This run uses the ASAP7 PDK with modified .lib files. The gates' delay, capacitance and power values were changed, so the results differ from those of the original ASAP7. The other PDK files (.lef, .gds, wire RC) are unchanged.

[config.mk]
export PLATFORM = asap7
export DESIGN_NAME = mul_sequencer
export DESIGN_NICKNAME = d
export VERILOG_FILES = /design/src/rtl/mul_sequencer.sv
export SDC_FILE = /design/constraint.sdc
export NUM_CORES = 1
export LEC_CHECK = 0
export BUFFER_PORTS_ARGS = -buffer_cell BUFx2_ASAP7_75t_R
export CORE_MARGIN = 1.2
export CORE_UTILIZATION = 68
export CORNER = TC
export CTS_BUF_LIST = BUFx2_ASAP7_75t_R BUFx4_ASAP7_75t_R BUFx8_ASAP7_75t_R
export CTS_CLUSTER_DIAMETER = 20
export DETAILED_ROUTE_END_ITERATION = 16
export PLACE_DENSITY = 0.9
export SYNTH_ARGS = -nofsm -noshare
export SYNTH_HDL_FRONTEND = slang
export SYNTH_SLANG_ARGS = --single-unit
export TC_NLDM_LIB_FILES = /design/modified/asap7sc7p5t_AO_RVT_TT_nldm_211120.lib /design/modified/asap7sc7p5t_INVBUF_RVT_TT_nldm_220122.lib /design/modified/asap7sc7p5t_OA_RVT_TT_nldm_211120.lib /design/modified/asap7sc7p5t_SIMPLE_RVT_TT_nldm_211120.lib /design/modified/asap7sc7p5t_SEQ_RVT_TT_nldm_220123.lib
[constraint.sdc]
# times in ps, capacitances in fF
create_clock -name clk -period 1540 [get_ports clk]
set_clock_uncertainty 10 [all_clocks]
set_input_delay 231 -clock clk [delete_from_list [all_inputs] [get_ports clk]]
set_output_delay 231 -clock clk [all_outputs]
set_load 5 [all_outputs]
[src/rtl/mul_sequencer.sv]
// Iterative shift-add multiplier for the RISC-V M-extension multiply ops.
// Operands are converted to magnitudes at start. One shift-add step runs per
// RUN cycle, and the product's sign is applied on entry to DONE.
module mul_sequencer #(
   parameter int unsigned WIDTH  = 32,
   parameter int unsigned CYCLES = 32
) (
   input  logic             clk,
   input  logic             reset,
   input  logic             start_i,
   input  logic [2:0]       funct3_i,
   input  logic [WIDTH-1:0] a_i,
   input  logic [WIDTH-1:0] b_i,
   output logic             stall_o,
   output logic             busy_o,
   output logic             done_o,
   output logic [WIDTH-1:0] result_o
);

   localparam int unsigned CntW = (CYCLES > 1) ? $clog2(CYCLES) : 1;

   typedef enum logic [1:0] {StIdle, StRun, StDone} state_e;

   state_e               state_q, state_d;
   logic [CntW-1:0]      cnt_q, cnt_d;
   logic [2*WIDTH-1:0]   prod_q, prod_d;
   logic [WIDTH-1:0]     mcand_q, mcand_d;
   logic [WIDTH-1:0]     mplier_q, mplier_d;
   logic [1:0]           op_q, op_d;
   logic                 neg_q, neg_d;
   logic [WIDTH-1:0]     result_q, result_d;

   logic                 a_sgn, b_sgn;
   logic [WIDTH-1:0]     a_mag, b_mag;
   logic [WIDTH:0]       sum;
   logic [2*WIDTH-1:0]   prod_step, prod_final;
   logic                 unused_funct3;

   // Bit 2 of funct3 does not distinguish the multiply variants.
   assign unused_funct3 = funct3_i[2];

   // Operand signedness, magnitudes and one shift-add step of the datapath.
   always_comb begin
      a_sgn      = (funct3_i[1:0] != 2'b11) && a_i[WIDTH-1];
      b_sgn      = !funct3_i[1] && b_i[WIDTH-1];
      a_mag      = a_sgn ? (~a_i + 1'b1) : a_i;
      b_mag      = b_sgn ? (~b_i + 1'b1) : b_i;
      sum        = {1'b0, prod_q[2*WIDTH-1:WIDTH]} + (mplier_q[0] ? {1'b0, mcand_q} : '0);
      // Carry shifts into the product MSB.
      prod_step  = {sum, prod_q[WIDTH-1:1]};
      prod_final = neg_q ? (~prod_step + 1'b1) : prod_step;
   end

   // Next-state logic and next values for the FSM and datapath registers.
   always_comb begin
      state_d  = state_q;
      cnt_d    = cnt_q;
      prod_d   = prod_q;
      mcand_d  = mcand_q;
      mplier_d = mplier_q;
      op_d     = op_q;
      neg_d    = neg_q;
      result_d = result_q;
      unique case (state_q)
         StIdle: begin
            if (start_i) begin
               mcand_d  = a_mag;
               mplier_d = b_mag;
               op_d     = funct3_i[1:0];
               neg_d    = a_sgn ^ b_sgn;
               prod_d   = '0;
               cnt_d    = CntW'(CYCLES - 1);
               state_d  = StRun;
            end
         end
         StRun: begin
            mplier_d = mplier_q >> 1;
            if (cnt_q == '0) begin
               prod_d   = prod_final;
               result_d = (op_q == 2'b00) ? prod_final[WIDTH-1:0]
                                          : prod_final[2*WIDTH-1:WIDTH];
               state_d  = StDone;
            end else begin
               prod_d = prod_step;
               cnt_d  = cnt_q - 1'b1;
            end
         end
         StDone: begin
            state_d = StIdle;
         end
         default: begin
            state_d = StIdle;
         end
      endcase
   end

   // State registers with synchronous active-low reset.
   always_ff @(posedge clk) begin
      if (!reset) begin
         state_q  <= StIdle;
         cnt_q    <= '0;
         prod_q   <= '0;
         mcand_q  <= '0;
         mplier_q <= '0;
         op_q     <= '0;
         neg_q    <= 1'b0;
         result_q <= '0;
      end else begin
         state_q  <= state_d;
         cnt_q    <= cnt_d;
         prod_q   <= prod_d;
         mcand_q  <= mcand_d;
         mplier_q <= mplier_d;
         op_q     <= op_d;
         neg_q    <= neg_d;
         result_q <= result_d;
      end
   end

   // Status outputs; stall covers the decode cycle before RUN is entered.
   always_comb begin
      stall_o  = ((state_q == StIdle) && start_i) || (state_q == StRun);
      busy_o   = (state_q == StRun);
      done_o   = (state_q == StDone);
      result_o = result_q;
   end

endmodule

[asap7_excerpts/config.mk]
# Some lines of asap7/config.mk
# A value set with ?= is a default, which the design's own settings replace.
export DONT_USE_CELLS          = *x1p*_ASAP7* *xp*_ASAP7*
export DONT_USE_CELLS          += SDF* ICG*
export IO_PLACER_H             ?= M4
export IO_PLACER_V             ?= M5
export PLACE_DENSITY ?= 0.60
export MIN_ROUTING_LAYER       ?= M2
export MIN_CLK_ROUTING_LAYER   ?= M4
export MAX_ROUTING_LAYER       ?= M7
[asap7_excerpts/tech.lef]
# Some lines of asap7/lef/asap7_tech_1x_201209.lef
LAYER M1
  TYPE ROUTING ;
  DIRECTION VERTICAL ;
  PITCH 0.036 ;
  WIDTH 0.018 ;
END M1
LAYER M2
  TYPE ROUTING ;
  DIRECTION HORIZONTAL ;
  WIDTH 0.018 ;
  PITCH 0.045 0.036 ;
END M2
LAYER M3
  TYPE ROUTING ;
  DIRECTION VERTICAL ;
  PITCH 0.036 ;
  WIDTH 0.018 ;
END M3
LAYER M4
  TYPE ROUTING ;
  DIRECTION HORIZONTAL ;
  PITCH 0.048 ;
  WIDTH 0.024 ;
END M4
LAYER M5
  TYPE ROUTING ;
  DIRECTION VERTICAL ;
  PITCH 0.048 ;
  WIDTH 0.024 ;
END M5
LAYER M6
  TYPE ROUTING ;
  DIRECTION HORIZONTAL ;
  PITCH 0.064 ;
  WIDTH 0.032 ;
END M6
LAYER M7
  TYPE ROUTING ;
  DIRECTION VERTICAL ;
  PITCH 0.064 ;
  WIDTH 0.032 ;
  TYPE ROUTING ;
  DIRECTION VERTICAL ;
END M7
# Some lines of asap7/lef/asap7sc7p5t_28_R_1x_220121a.lef
SITE asap7sc7p5t
  CLASS CORE ;
  SIZE 0.054 BY 0.270 ;
END asap7sc7p5t
[asap7_excerpts/setRC.tcl]
# Some lines of asap7/setRC.tcl
# Resistance in kohm and capacitance in fF, per um of wire. Final timing uses extracted values instead.
set_layer_rc -layer M2 -resistance 4.62311E-02 -capacitance 1.84542E-01
set_layer_rc -layer M3 -resistance 3.63251E-02 -capacitance 1.53955E-01
set_layer_rc -layer M4 -resistance 2.03083E-02 -capacitance 1.89434E-01
set_layer_rc -layer M5 -resistance 1.93005E-02 -capacitance 1.71593E-01
set_layer_rc -layer M6 -resistance 1.18619E-02 -capacitance 1.76146E-01
set_layer_rc -layer M7 -resistance 1.25311E-02 -capacitance 1.47030E-01
set_wire_rc -signal -resistance 3.23151E-02 -capacitance 1.73323E-01
set_wire_rc -clock -resistance 5.13971E-02 -capacitance 1.44549E-01
[asap7_excerpts/modified/cells.lib]
/* modified .lib (not the original values) */
/* Excerpt of the modified library that the flow read. It holds, for a selection of cell families,
   the type with the most total area after synthesis of run 1. It also covers part of the worst
   setup path after synthesis of run 1. Some of that path's arcs have their delay table, with only
   the index points near the path's slews and loads. Of an arc's conditions, only those that set its
   delay on the path are kept. Further tables are examples, with their first few index points only.
   Units and nominal conditions, the same in each file, are given once. Other cells, attributes and
   tables are omitted. */
/* /design/modified/asap7sc7p5t_AO_RVT_TT_nldm_211120.lib (modified) */
library (asap7sc7p5t_AO_RVT_TT_nldm_211120) {
  delay_model : table_lookup;
  capacitive_load_unit (1,ff);
  leakage_power_unit : "1pW";
  time_unit : "1ps";
  voltage_unit : "1V";
  input_threshold_pct_fall : 50;
  input_threshold_pct_rise : 50;
  nom_voltage : 0.7;
  output_threshold_pct_fall : 50;
  output_threshold_pct_rise : 50;
  slew_lower_threshold_pct_fall : 10;
  slew_lower_threshold_pct_rise : 10;
  slew_upper_threshold_pct_fall : 90;
  slew_upper_threshold_pct_rise : 90;
  lu_table_template (delay_template_7x7_x1) {
    variable_1 : input_net_transition;
    variable_2 : total_output_net_capacitance;
  }
  cell (AO21x1_ASAP7_75t_R) {
    area : 0.08748;
    leakage_power () {
      value : 60.6665;
    }
    pin (Y) {
      direction : output;
      function : "(A1 * A2) + (B)";
      timing () {
        related_pin : "A1";
        timing_sense : positive_unate;
        timing_type : combinational;
        cell_rise (delay_template_7x7_x1) {
          index_1 ("5, 10");
          index_2 ("0.72, 1.44");
          values ( \
            "11.4434, 13.6894", \
            "12.2038, 14.4487" \
          );
        }
      }
    }
    pin (A1) {
      direction : input;
      capacitance : 0.594947;
    }
    pin (A2) {
      direction : input;
      capacitance : 0.609921;
    }
    pin (B) {
      direction : input;
      capacitance : 0.610689;
    }
  }
}
/* /design/modified/asap7sc7p5t_INVBUF_RVT_TT_nldm_220122.lib (modified) */
library (asap7sc7p5t_INVBUF_RVT_TT_nldm_211120) {
  lu_table_template (delay_template_7x7_x1) {
    variable_1 : input_net_transition;
    variable_2 : total_output_net_capacitance;
  }
  power_lut_template (power_template_7x7_x1) {
    variable_1 : input_transition_time;
    variable_2 : total_output_net_capacitance;
  }
  cell (BUFx2_ASAP7_75t_R) {
    area : 0.0729;
    leakage_power () {
      value : 75.0343;
    }
    pin (Y) {
      direction : output;
      function : "A";
      timing () {
        related_pin : "A";
        timing_sense : positive_unate;
        timing_type : combinational;
        cell_fall (delay_template_7x7_x1) {
          index_1 ("5, 10");
          index_2 ("1.44, 2.88, 5.76");
          values ( \
            "11.6355, 13.5562, 16.8717", \
            "12.6972, 14.6316, 17.9475" \
          );
        }
      }
      internal_power () {
        related_pin : "A";
        rise_power (power_template_7x7_x1) {
          index_1 ("5, 10");
          index_2 ("1.44, 2.88, 5.76");
          values ( \
            "0.133821, 0.14022, 0.145999", \
            "0.131014, 0.136882, 0.143426" \
          );
        }
      }
    }
    pin (A) {
      direction : input;
      capacitance : 0.406052;
    }
  }
  cell (INVx1_ASAP7_75t_R) {
    area : 0.04374;
    leakage_power () {
      value : 23.533;
    }
    pin (Y) {
      direction : output;
      function : "!A";
      timing () {
        related_pin : "A";
        timing_sense : negative_unate;
        timing_type : combinational;
        cell_rise (delay_template_7x7_x1) {
          index_1 ("5, 10, 20");
          index_2 ("0.72, 1.44");
          values ( \
            "5.52572, 7.873", \
            "6.95949, 9.29272", \
            "9.27456, 12.2149" \
          );
        }
      }
    }
    pin (A) {
      direction : input;
      capacitance : 0.464946;
    }
  }
}
/* /design/modified/asap7sc7p5t_OA_RVT_TT_nldm_211120.lib (modified) */
library (asap7sc7p5t_OA_RVT_TT_nldm_211120) {
  lu_table_template (delay_template_7x7_x1) {
    variable_1 : input_net_transition;
    variable_2 : total_output_net_capacitance;
  }
  cell (OA211x2_ASAP7_75t_R) {
    area : 0.11664;
    leakage_power () {
      value : 118.834;
    }
    pin (Y) {
      direction : output;
      function : "(A1 * B * C) + (A2 * B * C)";
      timing () {
        related_pin : "A2";
        timing_sense : positive_unate;
        timing_type : combinational;
        cell_fall (delay_template_7x7_x1) {
          index_1 ("5, 10");
          index_2 ("1.44, 2.88, 5.76");
          values ( \
            "21.7749, 24.5145, 28.9014", \
            "22.692, 25.4235, 29.8016" \
          );
        }
      }
    }
    pin (A1) {
      direction : input;
      capacitance : 0.419759;
    }
    pin (A2) {
      direction : input;
      capacitance : 0.444541;
    }
    pin (B) {
      direction : input;
      capacitance : 0.338678;
    }
    pin (C) {
      direction : input;
      capacitance : 0.34783;
    }
  }
}
/* /design/modified/asap7sc7p5t_SIMPLE_RVT_TT_nldm_211120.lib (modified) */
library (asap7sc7p5t_SIMPLE_RVT_TT_nldm_211120) {
  lu_table_template (delay_template_7x7_x1) {
    variable_1 : input_net_transition;
    variable_2 : total_output_net_capacitance;
  }
  power_lut_template (power_template_7x7_x1) {
    variable_1 : input_transition_time;
    variable_2 : total_output_net_capacitance;
  }
  cell (AND2x2_ASAP7_75t_R) {
    area : 0.08748;
    leakage_power () {
      value : 82.3823;
    }
    pin (Y) {
      direction : output;
      function : "(A * B)";
      timing () {
        related_pin : "A";
        timing_sense : positive_unate;
        timing_type : combinational;
        cell_rise (delay_template_7x7_x1) {
          index_1 ("5, 10");
          index_2 ("1.44, 2.88, 5.76");
          values ( \
            "11.5767, 13.7115, 17.4204", \
            "12.2984, 14.4267, 18.1499" \
          );
        }
      }
    }
    pin (A) {
      direction : input;
      capacitance : 0.483326;
    }
    pin (B) {
      direction : input;
      capacitance : 0.526322;
    }
  }
  cell (MAJx2_ASAP7_75t_R) {
    area : 0.13122;
    leakage_power () {
      value : 96.3541;
    }
    pin (Y) {
      direction : output;
      function : "(A * B) + (A * C) + (B * C)";
      timing () {
        related_pin : "A";
        timing_sense : positive_unate;
        timing_type : combinational;
        cell_rise (delay_template_7x7_x1) {
          index_1 ("5, 10, 20");
          index_2 ("1.44, 2.88");
          values ( \
            "13.302, 15.6624", \
            "14.2074, 16.5631", \
            "16.193, 18.5395" \
          );
        }
      }
    }
    pin (A) {
      direction : input;
      capacitance : 0.460166;
    }
    pin (B) {
      direction : input;
      capacitance : 0.868337;
    }
    pin (C) {
      direction : input;
      capacitance : 0.738438;
    }
  }
  cell (NAND2x1_ASAP7_75t_R) {
    area : 0.08748;
    leakage_power () {
      value : 74.8131;
    }
    pin (Y) {
      direction : output;
      function : "(!A) + (!B)";
      timing () {
        related_pin : "B";
        timing_sense : negative_unate;
        timing_type : combinational;
        cell_rise (delay_template_7x7_x1) {
          index_1 ("10, 20, 40");
          index_2 ("0.72, 1.44");
          values ( \
            "7.31664, 9.48139", \
            "9.58205, 12.0815", \
            "12.7986, 16.2089" \
          );
        }
      }
    }
    pin (A) {
      direction : input;
      capacitance : 0.762441;
    }
    pin (B) {
      direction : input;
      capacitance : 0.762555;
    }
  }
  cell (NOR2x1_ASAP7_75t_R) {
    area : 0.08748;
    leakage_power () {
      value : 74.6771;
    }
    pin (Y) {
      direction : output;
      function : "(!A * !B)";
      timing () {
        related_pin : "A";
        timing_sense : negative_unate;
        timing_type : combinational;
        cell_rise (delay_template_7x7_x1) {
          index_1 ("5, 10");
          index_2 ("0.72, 1.44, 2.88");
          values ( \
            "5.69764, 7.42002, 10.8131", \
            "6.6207, 8.35668, 11.7674" \
          );
        }
      }
    }
    pin (A) {
      direction : input;
      capacitance : 1.13154;
    }
    pin (B) {
      direction : input;
      capacitance : 1.14941;
    }
  }
  cell (OR3x1_ASAP7_75t_R) {
    area : 0.08748;
    leakage_power () {
      value : 46.4297;
    }
    pin (Y) {
      direction : output;
      function : "(A) + (B) + (C)";
      timing () {
        related_pin : "C";
        timing_sense : positive_unate;
        timing_type : combinational;
        cell_fall (delay_template_7x7_x1) {
          index_1 ("5, 10, 20, 40");
          index_2 ("0.72, 1.44, 2.88, 5.76");
          values ( \
            "27.4014, 30.905, 36.7278, 46.8146", \
            "28.4925, 32.0174, 37.8486, 47.9058", \
            "30.5392, 34.0592, 39.8663, 49.9564", \
            "34.1534, 37.708, 43.5553, 53.617" \
          );
        }
      }
    }
    pin (A) {
      direction : input;
      capacitance : 0.455462;
    }
    pin (B) {
      direction : input;
      capacitance : 0.425858;
    }
    pin (C) {
      direction : input;
      capacitance : 0.426078;
    }
  }
  cell (OR5x1_ASAP7_75t_R) {
    area : 0.11664;
    pin (Y) {
      direction : output;
      function : "(A) + (B) + (C) + (D) + (E)";
      timing () {
        related_pin : "D";
        timing_sense : positive_unate;
        timing_type : combinational;
        cell_fall (delay_template_7x7_x1) {
          index_1 ("20, 40, 80");
          index_2 ("0.72, 1.44, 2.88");
          values ( \
            "46.8899, 51.3251, 58.4585", \
            "50.3682, 54.8164, 61.9287", \
            "55.7174, 60.281, 67.5583" \
          );
        }
      }
      timing () {
        related_pin : "E";
        timing_sense : positive_unate;
        timing_type : combinational;
        cell_fall (delay_template_7x7_x1) {
          index_1 ("5, 10, 20");
          index_2 ("1.44, 2.88");
          values ( \
            "48.9861, 56.0852", \
            "50.03, 57.1702", \
            "51.8821, 59.0164" \
          );
        }
      }
    }
    pin (A) {
      direction : input;
      capacitance : 0.397829;
    }
    pin (B) {
      direction : input;
      capacitance : 0.361644;
    }
    pin (C) {
      direction : input;
      capacitance : 0.360365;
    }
    pin (D) {
      direction : input;
      capacitance : 0.36085;
    }
    pin (E) {
      direction : input;
      capacitance : 0.389577;
    }
  }
  cell (XNOR2x2_ASAP7_75t_R) {
    area : 0.16038;
    leakage_power () {
      value : 179.768;
    }
    pin (Y) {
      direction : output;
      function : "(A * B) + (!A * !B)";
      timing () {
        related_pin : "B";
        timing_sense : negative_unate;
        timing_type : combinational;
        when : "!A";
        cell_fall (delay_template_7x7_x1) {
          index_1 ("5, 10, 20, 40");
          index_2 ("1.44, 2.88, 5.76");
          values ( \
            "37.2012, 41.1843, 47.6604", \
            "38.8183, 42.7646, 49.2464", \
            "41.6796, 45.6525, 52.1257", \
            "45.9564, 49.924, 56.3919" \
          );
        }
      }
      internal_power () {
        related_pin : "B";
        when : "!A";
        rise_power (power_template_7x7_x1) {
          index_1 ("5, 10, 20");
          index_2 ("1.44, 2.88, 5.76");
          values ( \
            "0.352578, 0.358221, 0.363766", \
            "0.349727, 0.355136, 0.360479", \
            "0.345529, 0.350939, 0.356585" \
          );
        }
      }
    }
    pin (A) {
      direction : input;
      capacitance : 0.787851;
    }
    pin (B) {
      direction : input;
      capacitance : 0.761682;
    }
  }
}
/* /design/modified/asap7sc7p5t_SEQ_RVT_TT_nldm_220123.lib (modified) */
library (asap7sc7p5t_SEQ_RVT_TT_nldm_220123) {
  lu_table_template (delay_template_7x7) {
    variable_1 : input_net_transition;
    variable_2 : total_output_net_capacitance;
  }
  power_lut_template (passive_power_template_7x1) {
    variable_1 : input_transition_time;
  }
  cell (DFFHQNx1_ASAP7_75t_R) {
    area : 0.2916;
    leakage_power () {
      value : 176.897;
    }
    pin (QN) {
      direction : output;
      function : "IQN";
      timing () {
        related_pin : "CLK";
        timing_sense : non_unate;
        timing_type : rising_edge;
        cell_rise (delay_template_7x7) {
          index_1 ("5, 10, 20");
          index_2 ("0.72, 1.44");
          values ( \
            "43.1348, 47.6178", \
            "44.7224, 49.2105", \
            "47.72, 52.2094" \
          );
        }
      }
    }
    pin (CLK) {
      direction : input;
      capacitance : 0.365547;
      internal_power () {
        when : "(!D * !QN)";
        fall_power (passive_power_template_7x1) {
          index_1 ("5, 10");
          values ( \
            "0.453331, 0.45062" \
          );
        }
      }
    }
    pin (D) {
      direction : input;
      capacitance : 0.430293;
    }
    ff (IQN,IQNN) {
      clocked_on : "CLK";
      next_state : "!D";
    }
  }
}
The following results are with the modified .lib, not the original.
## Word level (Yosys, flattened, before mapping)

Cells that the tools add are included.

| storage, ports and cells | value |
|---|---|
| output and inout port bits | 35 |
| register bits | 170 |

| operators by class | value |
|---|---|
| equality and inequality tests | 6 |
| add/subtract/negate cells | 5 |
| reductions and logical operators | 14 |
| muxes and demuxes | 16 |
| bitwise logic cells | 4 |

Operators with widths:

| kind | count |
|---|---|
| 64-bit 2-to-1 mux | 3 |
| 32-bit 2-to-1 mux | 5 |
| 64-bit case mux with 2 select lines | 1 |
| 32-bit by 1-bit adder with 32-bit output (second input constant) | 2 |
| 64-bit by 1-bit adder with 64-bit output (second input constant) | 1 |
| 32-bit inverter | 2 |
| 64-bit inverter | 1 |
| 32-bit case mux with 2 select lines | 1 |
| 32-bit by 32-bit adder with 33-bit output | 1 |
| 5-bit 2-to-1 mux | 2 |
| 5-bit case mux with 2 select lines | 1 |
| 2-bit AND reduction | 4 |
| 2-bit != test (second input constant) | 3 |
| 5-bit zero test | 1 |
| 5-bit by 1-bit subtractor with 5-bit output (second input constant) | 1 |
| 2-bit zero test | 2 |
| 2-bit 2-to-1 mux | 2 |
| 2-bit case mux with 2 select lines | 1 |
| 1-bit logical AND | 3 |
| 3-bit AND reduction | 1 |
| 2-bit by 1-bit == test with 1-bit output (second input constant) | 1 |
| 2-bit == test (second input constant) | 1 |
| 2-bit by 1-bit != test with 1-bit output (second input constant) | 1 |
| 2-bit nonzero test | 1 |
| other kinds (3) | 3 |

## Depth between registers and ports, before layout

Gate-level depths: netlist of run 1.

| depth | value |
|---|---|
| depth in word-level cells | 7 |
| mapped depth | 22 |
| mapped depth without buffers | 14 |

## Worst setup path before layout of run 1

OpenSTA, ideal clock, no wires.

| timing path | value |
|---|---|
| path type | input-to-reg |
| start | input port a_i[4] |
| end | register mcand_q[29] |
| library setup time | 4.1 ps |
| arrival time | 713.1 ps |
| stages | 14 |
| setup slack | 812.7 ps |
| required time | 1,525.9 ps |
| cells stage by stage | OR5x1 OR4x1 OR3x1 OR3x1 OR3x1 OR5x1 OR3x1 BUFx2 OR4x1 OR4x1 NAND2x1 XNOR2x2 OA211x2 BUFx2 |

| between the ends | value |
|---|---|
| word-level cells in the longest chain between the ends | 3 |

RTL lines:

| element | line | text |
|---|---|---|
| start, declared | 12 | `input logic [WIDTH-1:0] a_i,` |
| 32-bit inverter | 46 | `a_mag = a_sgn ? (~a_i + 1'b1) : a_i;` |
| 32-bit by 1-bit adder with 32-bit output | 46 |  |
| 32-bit 2-to-1 mux | 46 |  |
| end signal, assigned | 112 | `mcand_q <= mcand_d;` |
| end, declared | 27 | `logic [WIDTH-1:0] mcand_q, mcand_d;` |

No other way between the ends.
A chain may end at the register's enable or synchronous reset.

## Worst setup path in the final report of run 1

| timing path | value |
|---|---|
| start | input port a_i[3] |
| end | register mcand_q[29] |

The elaborated chain is that of the path after synthesis.

## Cells and area after synthesis of run 1, for the excerpt's cell types

Instances and area:

| library cell | count | area of all instances (sq um) |
|---|---|---|
| DFFHQNx1 | 169 | 49.280 |
| XNOR2x2 | 152 | 24.378 |
| BUFx2 | 265 | 19.318 |
| OA211x2 | 150 | 17.496 |
| AO21x1 | 118 | 10.323 |
| OR3x1 | 98 | 8.573 |
| AND2x2 | 81 | 7.086 |
| INVx1 | 152 | 6.648 |
| NOR2x1 | 75 | 6.561 |
| NAND2x1 | 64 | 5.599 |
| OR5x1 | 31 | 3.616 |
| MAJx2 | 15 | 1.968 |
| types not in the excerpt (28) | 590 | 73.775 |
| all cells | 1,960 | 234.621 |

## Slew, load and delay along the worst setup path after synthesis of run 1

OpenSTA, ideal clock, no wires.

| launch | value |
|---|---|
| path type | input-to-reg |
| arrival at the input port | 231.0 ps |

Arcs:

| library cell | arc | edge in and out | input transition (ps) | output load (fF) | arc delay (ps) |
|---|---|---|---|---|---|
| OR5x1 | E to Y | fall to fall | 0.0 | 2.10 | 51.2 |
| OR4x1 | D to Y | fall to fall | 25.7 | 2.66 | 49.2 |
| OR3x1 | C to Y | fall to fall | 26.8 | 1.66 | 36.2 |
| OR3x1 | C to Y | fall to fall | 18.0 | 1.66 | 34.6 |
| OR3x1 | C to Y | fall to fall | 18.0 | 3.02 | 39.9 |
| OR5x1 | D to Y | fall to fall | 26.5 | 1.66 | 53.6 |
| OR3x1 | C to Y | fall to fall | 22.8 | 0.41 | 29.5 |
| BUFx2 | A to Y | fall to fall | 9.7 | 5.21 | 17.2 |
| OR4x1 | D to Y | fall to fall | 13.8 | 2.10 | 44.6 |
| OR4x1 | D to Y | fall to fall | 23.1 | 2.41 | 47.6 |
| NAND2x1 | B to Y | fall to rise | 25.1 | 0.76 | 10.6 |
| XNOR2x2 | B to Y | rise to fall | 11.0 | 0.44 | 36.4 |
| OA211x2 | A2 to Y | fall to fall | 9.4 | 0.41 | 20.6 |
| BUFx2 | A to Y | fall to fall | 8.3 | 0.43 | 11.0 |

| end of the path | value |
|---|---|
| arrival time | 713.1 ps |
| required time | 1,525.9 ps |
| setup slack | 812.7 ps |

The following results are with the modified .lib, not the original.
==> impl_metrics.xml, run 1 <==
<?xml version="1.0" encoding="UTF-8"?>
<metrics>
  <group name="min_path">
    <metric name="worst_hold_path_type" unit="">reg -&gt; reg</metric>
    <metric name="hold_path_depth" unit="">1</metric>
    <metric name="min_delay_worst_endpoint" unit="">result_o[2]</metric>
    <metric name="min-delay-start" unit="">result_o[2]</metric>
  </group>
  <group name="pwr">
    <metric name="power_per_cell_area" unit="nW/µm²">1600</metric>
    <metric name="power" unit="W">0.0003729</metric>
    <metric name="power.static_leakage" unit="nW">131.4</metric>
    <metric name="vdd_drop_max" unit="µV">708.8</metric>
  </group>
  <group name="worst_setup_path">
    <metric name="worst_setup_path_start_kind" unit="">input port</metric>
    <metric name="crit_path_max_fanout" unit="">8</metric>
    <metric name="r2r_cells" unit="">11</metric>
    <metric name="slowest_delay" unit="ps">56</metric>
    <metric name="critical_path.endpoint_type" unit="">flop</metric>
    <metric name="worst_path_max_delay_cell" unit="">OR5x1_ASAP7_75t_R</metric>
    <metric name="worstPathRequired" unit="ps">1569</metric>
    <metric name="timing.critical_path.arrival" unit="ps">746</metric>
    <metric name="setup.reg_to_reg.worst_slack" unit="ps">904</metric>
    <metric name="critPathMostFrequentCell" unit="">OR3x1_ASAP7_75t_R</metric>
    <metric name="crit_chain" unit="">BUFx2 &gt; OR5x1 &gt; OR4x1 &gt; OR3x1 &gt; OR3x1 &gt; OR3x1 &gt; OR5x1 &gt; OR3x1 &gt; OR4x1 &gt; OR4x1 &gt; NAND2x1 &gt; XNOR2x2 &gt; OA211x2</metric>
    <metric name="worstSetupPathType" unit="">in -&gt; reg</metric>
    <metric name="r2r-start" unit="">mplier_q[0]</metric>
    <metric name="worst_r2r_endpoint" unit="">result_o[31]</metric>
  </group>
  <group name="layout">
    <metric name="final_net_count" unit="">1897</metric>
    <metric name="layout-drive-gt1-share" unit="%">41.60</metric>
    <metric name="area.growth.synth_to_final" unit="%">-0.6960</metric>
    <metric name="antennaDiodeCount" unit="">0</metric>
    <metric name="final_util" unit="%">68.51</metric>
    <metric name="fill_cells" unit="">1590</metric>
  </group>
  <group name="detailed_routing">
    <metric name="drt-total-wl" unit="µm">5072</metric>
    <metric name="vias" unit="">17940</metric>
    <metric name="post_drt_wl_per_cell" unit="µm">2.568</metric>
    <metric name="route.antenna.remaining_nets" unit="">0</metric>
    <metric name="drt_first_pass_iters" unit="">4</metric>
    <metric name="first_iter_violations" unit="">572</metric>
    <metric name="detail_route.vias_per_cell" unit="">9.084</metric>
    <metric name="post-route-drc-count" unit="">0</metric>
  </group>
  <group name="floorplan">
    <metric name="top_level_ports" unit="">105</metric>
    <metric name="chipWidth" unit="µm">20.98</metric>
    <metric name="die_height" unit="µm">20.98</metric>
    <metric name="die_area" unit="µm²">440.0</metric>
    <metric name="placeableCoreArea" unit="µm²">340.1</metric>
    <metric name="row_count" unit="">68</metric>
    <metric name="start_util" unit="%">68.99</metric>
  </group>
  <group name="sta">
    <metric name="timing.setup.tns" unit="ps">0</metric>
    <metric name="setup_repair_after_global_routing_missed_its_margin" unit="">no</metric>
    <metric name="finalHoldViolations" unit="">0</metric>
    <metric name="final_max_slew_viol_count" unit="">0</metric>
    <metric name="fmax" unit="GHz">1.393</metric>
    <metric name="worst_slew_pin_slew" unit="ps">216.1</metric>
    <metric name="post-route-min-period" unit="ps">717.6</metric>
    <metric name="timing.final.crit_share" unit="%">46.60</metric>
    <metric name="report.final.setup_viol" unit="">0</metric>
    <metric name="slew_headroom" unit="%">32.45</metric>
  </group>
  <group name="cts">
    <metric name="cts_inserted_buffers" unit="">17</metric>
    <metric name="tritoncts" unit="">built</metric>
    <metric name="postCtsSetupRepairBufs" unit="">0</metric>
    <metric name="h_tree_depth_reported_by_cts" unit="">4</metric>
    <metric name="clock-root-buffer" unit="">BUFx4_ASAP7_75t_R</metric>
    <metric name="cts_hold_repair.buffers" unit="">0</metric>
    <metric name="clk_pin_slew_worst_paths" unit="ps">12</metric>
    <metric name="ctsLongestPathBuffers" unit="">2</metric>
    <metric name="insertion_delay" unit="ps">47</metric>
    <metric name="cts_resized" unit="">0</metric>
    <metric name="clock_sinks" unit="">169</metric>
  </group>
  <group name="yosys">
    <metric name="synth_top_cell_by_area" unit="">DFFHQNx1_ASAP7_75t_R</metric>
    <metric name="syn-num-nets" unit="">2031</metric>
    <metric name="post_synth_most_frequent_cells" unit="">BUFx2_ASAP7_75t_R (265), DFFHQNx1_ASAP7_75t_R (169), INVx1_ASAP7_75t_R (152), XNOR2x2_ASAP7_75t_R (152), OA211x2_ASAP7_75t_R (150)</metric>
    <metric name="flop_and_latch_count_out_of_synthesis" unit="">169</metric>
    <metric name="postSynth.asyncResetShare" unit="%">0</metric>
    <metric name="synthesis.instances" unit="">1960</metric>
    <metric name="synthFlopType" unit="">DFFHQNx1_ASAP7_75t_R</metric>
    <metric name="ys_types" unit="">40</metric>
    <metric name="avgSynthCellArea" unit="µm²">0.1197</metric>
    <metric name="main_combinational_cell_family_by_area_after_synthesis" unit="">compound AO/OA/AOI/OAI gates</metric>
    <metric name="synthXorXnorAreaFrac" unit="%">12.65</metric>
    <metric name="synth_seq_area_share" unit="%">21.00</metric>
    <metric name="synthMostInstantiatedCell" unit="">BUFx2_ASAP7_75t_R</metric>
    <metric name="synth.area.top_cells" unit="">DFFHQNx1_ASAP7_75t_R (21%), XNOR2x2_ASAP7_75t_R (10%), BUFx2_ASAP7_75t_R (8.2%)</metric>
    <metric name="syn-cell-area" unit="µm²">234.6</metric>
    <metric name="synthAdderAreaFrac" unit="%">0.9259</metric>
    <metric name="synth_compound_gate_area_share" unit="%">30.78</metric>
    <metric name="yosys_warnings" unit="">1</metric>
    <metric name="synth_simple_gate_area_share" unit="%">23.57</metric>
    <metric name="fraction_of_synthesized_cell_area_taken_by_the_top_area_cell_type" unit="%">21.00</metric>
  </group>
  <group name="global_routing">
    <metric name="grt_use_total" unit="%">13.65</metric>
    <metric name="grt.overflow.total" unit="">0</metric>
    <metric name="number_of_global_route_vias_before_repair" unit="">15880</metric>
    <metric name="grt_start_max_net_pins" unit="">94</metric>
    <metric name="grt_first_pass_wirelength" unit="µm">7893</metric>
  </group>
  <group name="placed_design">
    <metric name="placement.io_buffers" unit="">103</metric>
    <metric name="hpwlAfterDp" unit="µm">3693</metric>
    <metric name="gp_congestion" unit="">0.6286</metric>
  </group>
  <group name="run">
    <metric name="maxCapViolCount" unit="">0</metric>
  </group>
  <group name="run_status">
    <metric name="outcome" unit="">finished, final reports clean</metric>
  </group>
</metrics>
-- cells in the final DEF, fill, tap and decap left out, types with 34 or more instances in the layout --
cell	instances
OAI21x1_ASAP7_75t_R	34
BUFx2_ASAP7_75t_R	104
INVx1_ASAP7_75t_R	151
OR2x2_ASAP7_75t_R	60
NOR2x1_ASAP7_75t_R	75
NAND2x1_ASAP7_75t_R	64
OR3x1_ASAP7_75t_R	98
OA211x2_ASAP7_75t_R	150
XNOR2x2_ASAP7_75t_R	152
AOI21x1_ASAP7_75t_R	50
AND3x1_ASAP7_75t_R	60
AND2x2_ASAP7_75t_R	81
OA21x2_ASAP7_75t_R	68
AO21x1_ASAP7_75t_R	118
OR4x1_ASAP7_75t_R	44
AO221x1_ASAP7_75t_R	50
DFFHQNx1_ASAP7_75t_R	167
-- area by class of cell --
cell class                      instances  area [µm²]  area share [%]
Clock buffer                           18       2.974           1.277
Clock inverter                         14       2.158          0.9262
Inverter                              152       6.663           2.860
Multi-Input combinational cell       1374       159.4           68.40
Sequential cell                       169       49.32           21.17
Tap cell                              136       3.966           1.702
Timing Repair Buffer                  112       8.529           3.661
-- worst max-delay path by stage --
| stage | start | to | cells past startpoint |
|---|---|---|---|
| floorplan | a_i[4] | mcand_q[29] | 14 |
| global placement | a_i[3] | mcand_q[29] | 13 |
| detailed placement | a_i[3] | mcand_q[29] | 13 |
| CTS | a_i[3] | mcand_q[29] | 13 |
| global route | a_i[3] | mcand_q[29] | 13 |
| finish | a_i[3] | mcand_q[29] | 13 |
-- worst max-delay path, delay by kind of cell --
family / cells / cell delay (ps)
AND/OR/NAND/NOR: 10 / 442
XOR/XNOR: 1 / 37
buffers and inverters: 1 / 12
AO/OA/AOI/OAI: 1 / 21
-- flip-flops by register name, indices dropped and copies added, names as in the netlist --
register  cells
mcand_q      32
cnt_q         5
mplier_q     32
neg_q         1
op_q          2
state_q       2
result_o     32
prod_q       63
-- power breakdown --
part / internal [W] / total (W) / switching (W)
sequential: 0.000120 / 0.000142 / 0.0000221
clock: 0.0000318 / 0.0000775 / 0.0000457
combinational: 0.0000663 / 0.000153 / 0.0000866
-- per-stage QoR --
| stage | area [µm²] | hold slack [ps] | instances | worst slack, ps |
|---|---|---|---|---|
| floorplan | 234.6 | 35.61 | 1960 | 812.7 |
| global placement | 227.5 | 36.96 | 1942 | 779.1 |
| detailed placement | 227.9 | 37.07 | 1943 | 779.2 |
| CTS | 233.0 | 37.74 | 1975 | 824.3 |
| global route | 233.0 | 39.31 | 1975 | 811.0 |
| finish | 233.0 | 37.84 | 1975 | 822.4 |
-- per-layer routing --
metal,GRT usage [%],vias up,wire [µm]
M7,0,-,0
M6,0,0,8
M1,-,6714,-
M2,31.43,9491,1636
M5,2.422,4,106
M4,4.327,147,800
M3,28.00,1584,2519
-- cell families (layout without fill, tap and decap cells) --
| family | Yosys count | in the layout |
|---|---|---|
| AO/OA/AOI/OAI | 589 | 589 |
| AND/OR/NAND/NOR | 584 | 584 |
| buffers and inverters | 417 | 296 |
| XOR/XNOR | 185 | 185 |
| flip-flops | 169 | 169 |
| adder cells (fa/ha/maj) | 16 | 16 |
Power figures use the tool's default switching activity.
==> inputs of run 2 (changes only) <==
--- a/config.mk
+++ b/config.mk
@@ -5,14 +5,15 @@
 export SDC_FILE = /design/constraint.sdc
 export NUM_CORES = 1
 export LEC_CHECK = 0
+export ABC_AREA = 1
 export BUFFER_PORTS_ARGS = -buffer_cell BUFx2_ASAP7_75t_R
 export CORE_MARGIN = 1.2
-export CORE_UTILIZATION = 68
+export CORE_UTILIZATION = 57
 export CORNER = TC
 export CTS_BUF_LIST = BUFx2_ASAP7_75t_R BUFx4_ASAP7_75t_R BUFx8_ASAP7_75t_R
 export CTS_CLUSTER_DIAMETER = 20
 export DETAILED_ROUTE_END_ITERATION = 16
-export PLACE_DENSITY = 0.9
+export PLACE_DENSITY = 0.8
 export SYNTH_ARGS = -nofsm -noshare
 export SYNTH_HDL_FRONTEND = slang
 export SYNTH_SLANG_ARGS = --single-unit
==> constraint.sdc (replaced) <==
# times in ps, capacitances in fF
create_clock -name clk -period 590 [get_ports clk]
set_clock_uncertainty 10 [all_clocks]
set_input_delay 88.5 -clock clk [delete_from_list [all_inputs] [get_ports clk]]
set_output_delay 88.5 -clock clk [all_outputs]
set_load 5 [all_outputs]
The following results are with the modified .lib, not the original.
==> run 2 against run 1 <==
Critical path depth up 7. Worst setup slack worse by 670 ps. Total power increased to 2.9 times the previous value. Clock-buffer cell count is the same. Sequential share of layout area down 1.2 points. Global-route usage fell by 1.4 points. Final cell count grew 18%. Wire length grew 5.9%. Via count is 1.6% higher. Register-to-register slack got worse by 750 ps. Synthesized area up 2.5%. Core utilization is 8.9 points lower. Critical endpoint is now prod_q[58]. Highest routed layer unchanged.
==> impl_metrics.xml, run 2 <==
<?xml version="1.0" encoding="UTF-8"?>
<metrics>
  <group name="yosys">
    <metric name="avgSynthCellArea" unit="µm²">0.1110</metric>
    <metric name="synthesis.instances" unit="">2168</metric>
    <metric name="fraction_of_synthesized_cell_area_taken_by_the_top_area_cell_type" unit="%">20.49</metric>
    <metric name="postSynth.asyncResetShare" unit="%">0</metric>
    <metric name="post_synth_most_frequent_cells" unit="">INVx1_ASAP7_75t_R (292), NAND2x1_ASAP7_75t_R (261), NOR2x1_ASAP7_75t_R (204), AO21x1_ASAP7_75t_R (198), OAI21x1_ASAP7_75t_R (182)</metric>
    <metric name="synthMostInstantiatedCell" unit="">INVx1_ASAP7_75t_R</metric>
    <metric name="synth.area.top_cells" unit="">DFFHQNx1_ASAP7_75t_R (20%), NAND2x1_ASAP7_75t_R (9.5%), OAI21x1_ASAP7_75t_R (8.8%)</metric>
    <metric name="syn-cell-area" unit="µm²">240.5</metric>
    <metric name="synth_top_cell_by_area" unit="">DFFHQNx1_ASAP7_75t_R</metric>
    <metric name="yosys_warnings" unit="">1</metric>
    <metric name="flop_and_latch_count_out_of_synthesis" unit="">169</metric>
    <metric name="syn-num-nets" unit="">2239</metric>
    <metric name="synth_seq_area_share" unit="%">20.49</metric>
    <metric name="ys_types" unit="">41</metric>
    <metric name="synthFlopType" unit="">DFFHQNx1_ASAP7_75t_R</metric>
  </group>
  <group name="detailed_routing">
    <metric name="m4_length" unit="µm">622</metric>
    <metric name="detail_route.wirelength.m2" unit="µm">2002</metric>
    <metric name="post-route-drc-count" unit="">0</metric>
    <metric name="detail_route.vias_per_cell" unit="">7.854</metric>
    <metric name="first_iter_violations" unit="">306</metric>
    <metric name="drt_first_pass_iters" unit="">4</metric>
    <metric name="post_drt_wl_per_cell" unit="µm">2.314</metric>
    <metric name="vias" unit="">18230</metric>
    <metric name="route.antenna.remaining_nets" unit="">0</metric>
    <metric name="route.m3.wl" unit="µm">2657</metric>
    <metric name="drt-total-wl" unit="µm">5370</metric>
  </group>
  <group name="worst_setup_path">
    <metric name="worst_path_max_delay_cell" unit="">DFFHQNx3_ASAP7_75t_R</metric>
    <metric name="crit_path_max_fanout" unit="">27</metric>
    <metric name="worst_r2r_endpoint" unit="">prod_q[58]</metric>
    <metric name="slowest_delay" unit="ps">110</metric>
    <metric name="setup.reg_to_reg.worst_slack" unit="ps">157</metric>
    <metric name="critical_path.endpoint_type" unit="">flop</metric>
    <metric name="crit_family" unit="">simple AND/OR/NAND/NOR gates</metric>
    <metric name="r2r_cells" unit="">20</metric>
    <metric name="critical_path.n_buffers_inverters" unit="">2</metric>
    <metric name="worstSetupPathType" unit="">reg -&gt; reg</metric>
    <metric name="worst_setup_path_start_kind" unit="">flop</metric>
    <metric name="r2r-start" unit="">mplier_q[0]</metric>
    <metric name="critPathMostFrequentCell" unit="">NAND2x1_ASAP7_75t_R</metric>
    <metric name="crit_chain" unit="">BUFx6f &gt; NOR2x1 &gt; NAND2x2 &gt; NAND2x1 &gt; NOR2x1 &gt; NAND2x1 &gt; INVx1 &gt; AOI21x1 &gt; NAND2x1 &gt; OAI21x1 &gt; NAND2x1 &gt; NAND2x1 &gt; NAND2x2 &gt; NOR2x1 &gt; NAND2x1 &gt; OAI21x1 &gt; NAND2x1 &gt; NAND2x1 &gt; AND2x2 &gt; OA21x2</metric>
    <metric name="worstPathRequired" unit="ps">616</metric>
    <metric name="timing.critical_path.arrival" unit="ps">459</metric>
  </group>
  <group name="cts">
    <metric name="postCtsSetupRepairBufs" unit="">0</metric>
    <metric name="cts_inserted_buffers" unit="">17</metric>
    <metric name="insertion_delay" unit="ps">48</metric>
    <metric name="ctsLongestPathBuffers" unit="">2</metric>
    <metric name="tritoncts" unit="">built</metric>
    <metric name="clock-root-buffer" unit="">BUFx4_ASAP7_75t_R</metric>
    <metric name="clock_sinks" unit="">169</metric>
    <metric name="clk_pin_slew_worst_paths" unit="ps">12</metric>
    <metric name="h_tree_depth_reported_by_cts" unit="">4</metric>
    <metric name="cts_hold_repair.buffers" unit="">0</metric>
    <metric name="cts_resized" unit="">0</metric>
  </group>
  <group name="placed_design">
    <metric name="gp_congestion" unit="">0.5892</metric>
    <metric name="dp_slack" unit="ps">173.4</metric>
    <metric name="hpwlAfterDp" unit="µm">4189</metric>
    <metric name="placement.io_buffers" unit="">103</metric>
  </group>
  <group name="sta">
    <metric name="worst_slew_pin_slew" unit="ps">224.1</metric>
    <metric name="finalHoldViolations" unit="">0</metric>
    <metric name="post-route-min-period" unit="ps">433.3</metric>
    <metric name="timing.setup.tns" unit="ps">0</metric>
    <metric name="report.final.setup_viol" unit="">0</metric>
    <metric name="final_max_slew_viol_count" unit="">0</metric>
    <metric name="timing.final.crit_share" unit="%">73.44</metric>
    <metric name="worst_slack" unit="ps">156.7</metric>
    <metric name="slew_headroom" unit="%">29.96</metric>
    <metric name="setup_repair_after_global_routing_missed_its_margin" unit="">no</metric>
    <metric name="fmax" unit="GHz">2.308</metric>
  </group>
  <group name="layout">
    <metric name="final_net_count" unit="">2229</metric>
    <metric name="antennaDiodeCount" unit="">0</metric>
    <metric name="layout_common_cells" unit="">INVx1_ASAP7_75t_R (289), NAND2x1_ASAP7_75t_R (261), NOR2x1_ASAP7_75t_R (204), AO21x1_ASAP7_75t_R (198), OAI21x1_ASAP7_75t_R (182)</metric>
    <metric name="layout.cells.most_common" unit="">INVx1_ASAP7_75t_R</metric>
    <metric name="registers.top_by_ff_count" unit="">prod_q</metric>
    <metric name="layout-drive-gt1-share" unit="%">22.98</metric>
    <metric name="flip_flop_count_of_the_largest_register_after_layout" unit="">63</metric>
    <metric name="area.growth.synth_to_final" unit="%">2.758</metric>
  </group>
  <group name="run_status">
    <metric name="outcome" unit="">finished, final reports clean</metric>
  </group>
  <group name="global_routing">
    <metric name="grt_use_total" unit="%">12.24</metric>
    <metric name="grt.overflow.total" unit="">0</metric>
    <metric name="grt_first_pass_wirelength" unit="µm">8475</metric>
    <metric name="grt_start_max_net_pins" unit="">98</metric>
    <metric name="number_of_global_route_vias_before_repair" unit="">16720</metric>
  </group>
  <group name="min_path">
    <metric name="worst_hold_path_type" unit="">reg -&gt; reg</metric>
    <metric name="hold_path_depth" unit="">1</metric>
    <metric name="min_delay_worst_endpoint" unit="">mplier_q[26]</metric>
    <metric name="min-delay-start" unit="">mplier_q[26]</metric>
  </group>
  <group name="floorplan">
    <metric name="die_height" unit="µm">22.94</metric>
    <metric name="top_level_ports" unit="">105</metric>
    <metric name="start_util" unit="%">58.04</metric>
    <metric name="row_count" unit="">75</metric>
    <metric name="die_area" unit="µm²">526.3</metric>
    <metric name="placeableCoreArea" unit="µm²">414.4</metric>
    <metric name="chipWidth" unit="µm">22.94</metric>
  </group>
  <group name="pwr">
    <metric name="power.static_leakage" unit="nW">136.7</metric>
    <metric name="power_per_cell_area" unit="nW/µm²">4347</metric>
    <metric name="vdd_drop_max" unit="µV">1841</metric>
  </group>
  <group name="run">
    <metric name="maxCapViolCount" unit="">0</metric>
  </group>
</metrics>
## run 2: cell types whose count changed in the layout (fill, tap and decap cells not counted), moves of 80 or more
cell,before,now
OR3x1_ASAP7_75t_R,98,12
NOR2x1_ASAP7_75t_R,75,204
OA211x2_ASAP7_75t_R,150,23
AOI21x1_ASAP7_75t_R,50,147
INVx1_ASAP7_75t_R,151,289
OAI21x1_ASAP7_75t_R,34,182
XNOR2x2_ASAP7_75t_R,152,10
NAND2x1_ASAP7_75t_R,64,261
AO21x1_ASAP7_75t_R,118,198
## run 2: how the worst max path moves through the flow
stage                            from           end  cells after the start
final                     mplier_q[0]    prod_q[58]                     20
after global routing      mplier_q[0]    prod_q[58]                     20
after CTS                 mplier_q[0]    prod_q[49]                     17
after detailed placement  mplier_q[0]  result_o[23]                     19
after global placement    mplier_q[0]    prod_q[49]                     18
after floorplan           mplier_q[0]  result_o[24]                     23
## run 2: layout make-up
| class | count | area [µm²] |
|---|---|---|
| tap | 150 | 4.374 |
| sequential | 169 | 49.31 |
| timing repair buffer | 117 | 8.967 |
| inverter | 295 | 13.02 |
| fill | 2223 | 167.3 |
| multi-input combinational | 1558 | 166.5 |
| clock buffer | 18 | 2.974 |
| clock inverter | 14 | 2.012 |
## run 2: power breakdown
part           internal, W  switching [W]  total, W
clock            0.0000831       0.000119  0.000202
sequential        0.000318      0.0000454  0.000364
combinational     0.000171       0.000338  0.000509
## run 2: worst register-to-register path: stages (launching register included)
cell,delay (ps)
DFFHQNx3_ASAP7_75t_R,110
BUFx6f_ASAP7_75t_R,47
NOR2x1_ASAP7_75t_R,22
NAND2x2_ASAP7_75t_R,10
NAND2x1_ASAP7_75t_R,23
NOR2x1_ASAP7_75t_R,16
NAND2x1_ASAP7_75t_R,22
INVx1_ASAP7_75t_R,13
AOI21x1_ASAP7_75t_R,11
NAND2x1_ASAP7_75t_R,7
OAI21x1_ASAP7_75t_R,12
NAND2x1_ASAP7_75t_R,10
NAND2x1_ASAP7_75t_R,16
NAND2x2_ASAP7_75t_R,12
NOR2x1_ASAP7_75t_R,11
NAND2x1_ASAP7_75t_R,7
OAI21x1_ASAP7_75t_R,15
NAND2x1_ASAP7_75t_R,9
NAND2x1_ASAP7_75t_R,13
AND2x2_ASAP7_75t_R,13
OA21x2_ASAP7_75t_R,14
## run 2: metal layers
| metal | share of wire (%) | global-route usage, % | vias up |
|---|---|---|---|
| M1 | - | - | 7110 |
| M2 | 37 | 29.09 | 9889 |
| M3 | 49 | 25.06 | 1143 |
| M4 | 12 | 3.179 | 84 |
| M5 | 1.5 | 1.891 | 4 |
| M6 | 0.093 | 0 | 0 |
| M7 | 0 | 0 | - |
## run 2: kinds of logic after synthesis
family                   share of synthesized area, %
AO/OA/AOI/OAI                                   34.91
XOR/XNOR                                        5.328
adder cells (fa/ha/maj)                        0.1394
buffers and inverters                           10.29
flip-flops                                      20.49
AND/OR/NAND/NOR                                 28.85
## run 2: metrics by stage
step	area [µm²]	hold slack (ps)	instances	utilization (%)	power, W
finish	247.2	39.28	2321	59.64	0.001074
global route	247.2	36.98	2321	59.64	0.001113
CTS	247.2	35.68	2321	59.64	0.001071
detailed placement	242.2	38.59	2289	58.44	0.0008729
global placement	242.2	39.32	2289	58.44	0.0008653
floorplan	240.5	37.25	2168	-	0.0008168
==> inputs of run 3 (changes only) <==
==> constraint.sdc (replaced) <==
# times in ps, capacitances in fF
create_clock -name clk -period 360 [get_ports clk]
set_clock_uncertainty 10 [all_clocks]
set_input_delay 54 -clock clk [delete_from_list [all_inputs] [get_ports clk]]
set_output_delay 54 -clock clk [all_outputs]
set_load 5 [all_outputs]
The following results are with the modified .lib, not the original.
==> run 3 against run 2 <==
Final cell count is 3.3% higher. Final area is 3.4% higher. Wire length is 2.2% higher. Fmax is 23% higher. Via count is 0.81% higher. Worst hold slack worse by 33 ps. Register-to-register slack worse by 150 ps. Clock power is 67% higher. Largest power group unchanged. Highest routed layer unchanged.
==> impl_metrics.xml, run 3 (synthesized netlist as in run 2, its figures left out) <==
<?xml version="1.0" encoding="UTF-8"?>
<metrics>
  <group name="run_status">
    <metric name="outcome" unit="">finished, final reports clean</metric>
  </group>
  <group name="cts">
    <metric name="h_tree_depth_reported_by_cts" unit="">4</metric>
    <metric name="tritoncts" unit="">built</metric>
    <metric name="insertion_delay" unit="ps">48</metric>
    <metric name="clk_pin_slew_worst_paths" unit="ps">11</metric>
    <metric name="clock_sinks" unit="">169</metric>
    <metric name="clock-root-buffer" unit="">BUFx4_ASAP7_75t_R</metric>
    <metric name="ctsLongestPathBuffers" unit="">2</metric>
    <metric name="cts_inserted_buffers" unit="">17</metric>
  </group>
  <group name="worst_setup_path">
    <metric name="r2r-start" unit="">mplier_q[0]</metric>
    <metric name="worst_r2r_endpoint" unit="">prod_q[54]</metric>
    <metric name="r2r_cells" unit="">20</metric>
    <metric name="worstSetupPathType" unit="">reg -&gt; reg</metric>
    <metric name="critical_path.endpoint_type" unit="">flop</metric>
    <metric name="timing.critical_path.arrival" unit="ps">379</metric>
    <metric name="crit_chain" unit="">BUFx6f &gt; BUFx3 &gt; OAI21x1 &gt; INVx2 &gt; NOR2x1 &gt; BUFx3 &gt; NAND2x1 &gt; OAI21x1 &gt; AOI21x1 &gt; AOI21x1 &gt; NOR2x1 &gt; NAND2x1 &gt; NAND2x2 &gt; NOR2x1 &gt; NAND2x1 &gt; OAI21x1 &gt; NAND3x1 &gt; NAND2x1 &gt; AO21x1 &gt; AND2x2</metric>
    <metric name="slowest_delay" unit="ps">65</metric>
    <metric name="crit_family" unit="">simple AND/OR/NAND/NOR gates</metric>
    <metric name="worst_path_max_delay_cell" unit="">DFFHQNx3_ASAP7_75t_R</metric>
    <metric name="worstPathRequired" unit="ps">387</metric>
    <metric name="critical_path.n_buffers_inverters" unit="">4</metric>
    <metric name="setup.reg_to_reg.worst_slack" unit="ps">8</metric>
    <metric name="worst_setup_path_start_kind" unit="">flop</metric>
    <metric name="critPathMostFrequentCell" unit="">NAND2x1_ASAP7_75t_R</metric>
    <metric name="crit_path_max_fanout" unit="">11</metric>
  </group>
  <group name="floorplan">
    <metric name="row_count" unit="">75</metric>
    <metric name="placeableCoreArea" unit="µm²">414.4</metric>
    <metric name="die_area" unit="µm²">526.3</metric>
    <metric name="start_util" unit="%">58.04</metric>
    <metric name="chipWidth" unit="µm">22.94</metric>
    <metric name="die_height" unit="µm">22.94</metric>
    <metric name="top_level_ports" unit="">105</metric>
  </group>
  <group name="sta">
    <metric name="timing.final.crit_share" unit="%">97.80</metric>
    <metric name="worst_slack" unit="ps">7.921</metric>
    <metric name="slew_headroom" unit="%">40.81</metric>
    <metric name="finalHoldViolations" unit="">0</metric>
    <metric name="worst_slew_pin_slew" unit="ps">189.4</metric>
    <metric name="fmax" unit="GHz">2.840</metric>
    <metric name="final_max_slew_viol_count" unit="">0</metric>
    <metric name="post-route-min-period" unit="ps">352.1</metric>
    <metric name="report.final.setup_viol" unit="">0</metric>
  </group>
  <group name="pwr">
    <metric name="pwr-share-clk" unit="%">18.6</metric>
    <metric name="power.static_leakage" unit="nW">145.7</metric>
    <metric name="power" unit="W">0.001814</metric>
    <metric name="power_per_cell_area" unit="nW/µm²">7095</metric>
    <metric name="vdd_drop_max" unit="µV">3299</metric>
    <metric name="net-switching-power" unit="W">0.0008317</metric>
    <metric name="pwr-share-comb" unit="%">48.9</metric>
    <metric name="internal_power" unit="W">0.0009818</metric>
    <metric name="p_seq_share" unit="%">32.5</metric>
    <metric name="power.switching_fraction" unit="%">45.86</metric>
  </group>
  <group name="layout">
    <metric name="layout_common_cells" unit="">INVx1_ASAP7_75t_R (279), NAND2x1_ASAP7_75t_R (242), NOR2x1_ASAP7_75t_R (201), AO21x1_ASAP7_75t_R (198), OAI21x1_ASAP7_75t_R (182)</metric>
    <metric name="layout-drive-gt1-share" unit="%">27.05</metric>
    <metric name="layout.cells.most_common" unit="">INVx1_ASAP7_75t_R</metric>
    <metric name="final_net_count" unit="">2306</metric>
    <metric name="area.growth.synth_to_final" unit="%">6.268</metric>
    <metric name="flip_flop_count_of_the_largest_register_after_layout" unit="">63</metric>
    <metric name="fill_cells" unit="">2208</metric>
    <metric name="registers.top_by_ff_count" unit="">prod_q</metric>
    <metric name="antennaDiodeCount" unit="">0</metric>
  </group>
  <group name="min_path">
    <metric name="hold_path_depth" unit="">3</metric>
    <metric name="worst_hold_path_type" unit="">in -&gt; reg</metric>
    <metric name="min-delay-start" unit="">a_i[28]</metric>
    <metric name="min_delay_worst_endpoint" unit="">mcand_q[28]</metric>
  </group>
  <group name="run">
    <metric name="maxCapViolCount" unit="">0</metric>
  </group>
  <group name="detailed_routing">
    <metric name="route.antenna.remaining_nets" unit="">0</metric>
    <metric name="post_drt_wl_per_cell" unit="µm">2.289</metric>
    <metric name="first_iter_violations" unit="">339</metric>
    <metric name="vias" unit="">18380</metric>
    <metric name="drt-total-wl" unit="µm">5488</metric>
    <metric name="drt_first_pass_iters" unit="">4</metric>
    <metric name="detail_route.vias_per_cell" unit="">7.663</metric>
    <metric name="post-route-drc-count" unit="">0</metric>
  </group>
  <group name="global_routing">
    <metric name="grt_first_pass_wirelength" unit="µm">8557</metric>
    <metric name="grt.overflow.total" unit="">0</metric>
    <metric name="grt_start_max_net_pins" unit="">98</metric>
    <metric name="number_of_global_route_vias_before_repair" unit="">16760</metric>
    <metric name="grt_use_total" unit="%">12.48</metric>
  </group>
  <group name="placed_design">
    <metric name="placement.io_buffers" unit="">103</metric>
    <metric name="gp_congestion" unit="">0.6097</metric>
    <metric name="dp_slack" unit="ps">0.5696</metric>
    <metric name="hpwlAfterDp" unit="µm">4308</metric>
  </group>
</metrics>
[run 3: how the worst max path moves through the flow]
stage	startpoint	cells past startpoint	endpoint
2_1_floorplan	mplier_q[0]	23	result_o[24]
3_3_place_gp	mplier_q[0]	19	result_o[19]
3_5_place_dp	mplier_q[0]	19	result_o[19]
4_1_cts	mplier_q[0]	19	prod_q[51]
5_1_grt	mplier_q[0]	20	result_o[19]
6_report	mplier_q[0]	20	prod_q[54]
[run 3: final cells by class]
class,count,area [µm²],share of cell area [%]
inverters,295,13.17,5.151
clock buffers,21,3.397,1.329
clock inverters,11,1.312,0.5133
repair buffers,194,16.26,6.360
flip-flops and latches,169,49.31,19.29
multi-input cells,1558,167.8,65.65
well taps,150,4.374,1.711
[run 3: worst min-delay path: cells and delay by family]
family                 cells  cell delay (ps)
AO/OA/AOI/OAI              2               10
buffers and inverters      1               11
[run 3: routing by layer]
metal / up-vias / GRT usage (%) / routed length (µm)
M7: - / 0 / 0
M1: 7262 / - / -
M4: 97 / 3.521 / 678
M2: 9862 / 29.62 / 2030
M6: 0 / 0 / 3
M5: 2 / 2.433 / 107
M3: 1154 / 24.98 / 2667
[run 3: repair_timing]
action | in CTS | in global routing
pin swaps | 1 | 16
setup endpoints to repair | 3 | 30
resized for setup | 1 | 36
cloned | 0 | 0
hold buffers | 0 | 0
setup buffers | 0 | 15
[run 3: power groups by stage]
stage | Sequential, W | Combinational (W) | Clock [W]
after floorplan | 0.000572 | 0.000767 | 0
after global placement | 0.000597 | 0.000852 | 0
after detailed placement | 0.000597 | 0.000864 | 0
after CTS | 0.000588 | 0.000867 | 0.000341
after global routing | 0.000593 | 0.000930 | 0.000358
final | 0.000589 | 0.000887 | 0.000338
[run 3: stage by stage]
| step | util, % | cells | setup TNS (ps) | hold slack [ps] | area (µm²) |
|---|---|---|---|---|---|
| global route | 61.68 | 2398 | -0.2214 | 1.011 | 255.6 |
| global placement | 59.80 | 2351 | 0 | 39.07 | 247.8 |
| detailed placement | 59.80 | 2351 | 0 | 38.63 | 247.8 |
| finish | 61.68 | 2398 | 0 | 6.586 | 255.6 |
| floorplan | - | 2168 | 0 | 37.25 | 240.5 |
| CTS | 60.95 | 2383 | 0 | 0.04804 | 252.6 |
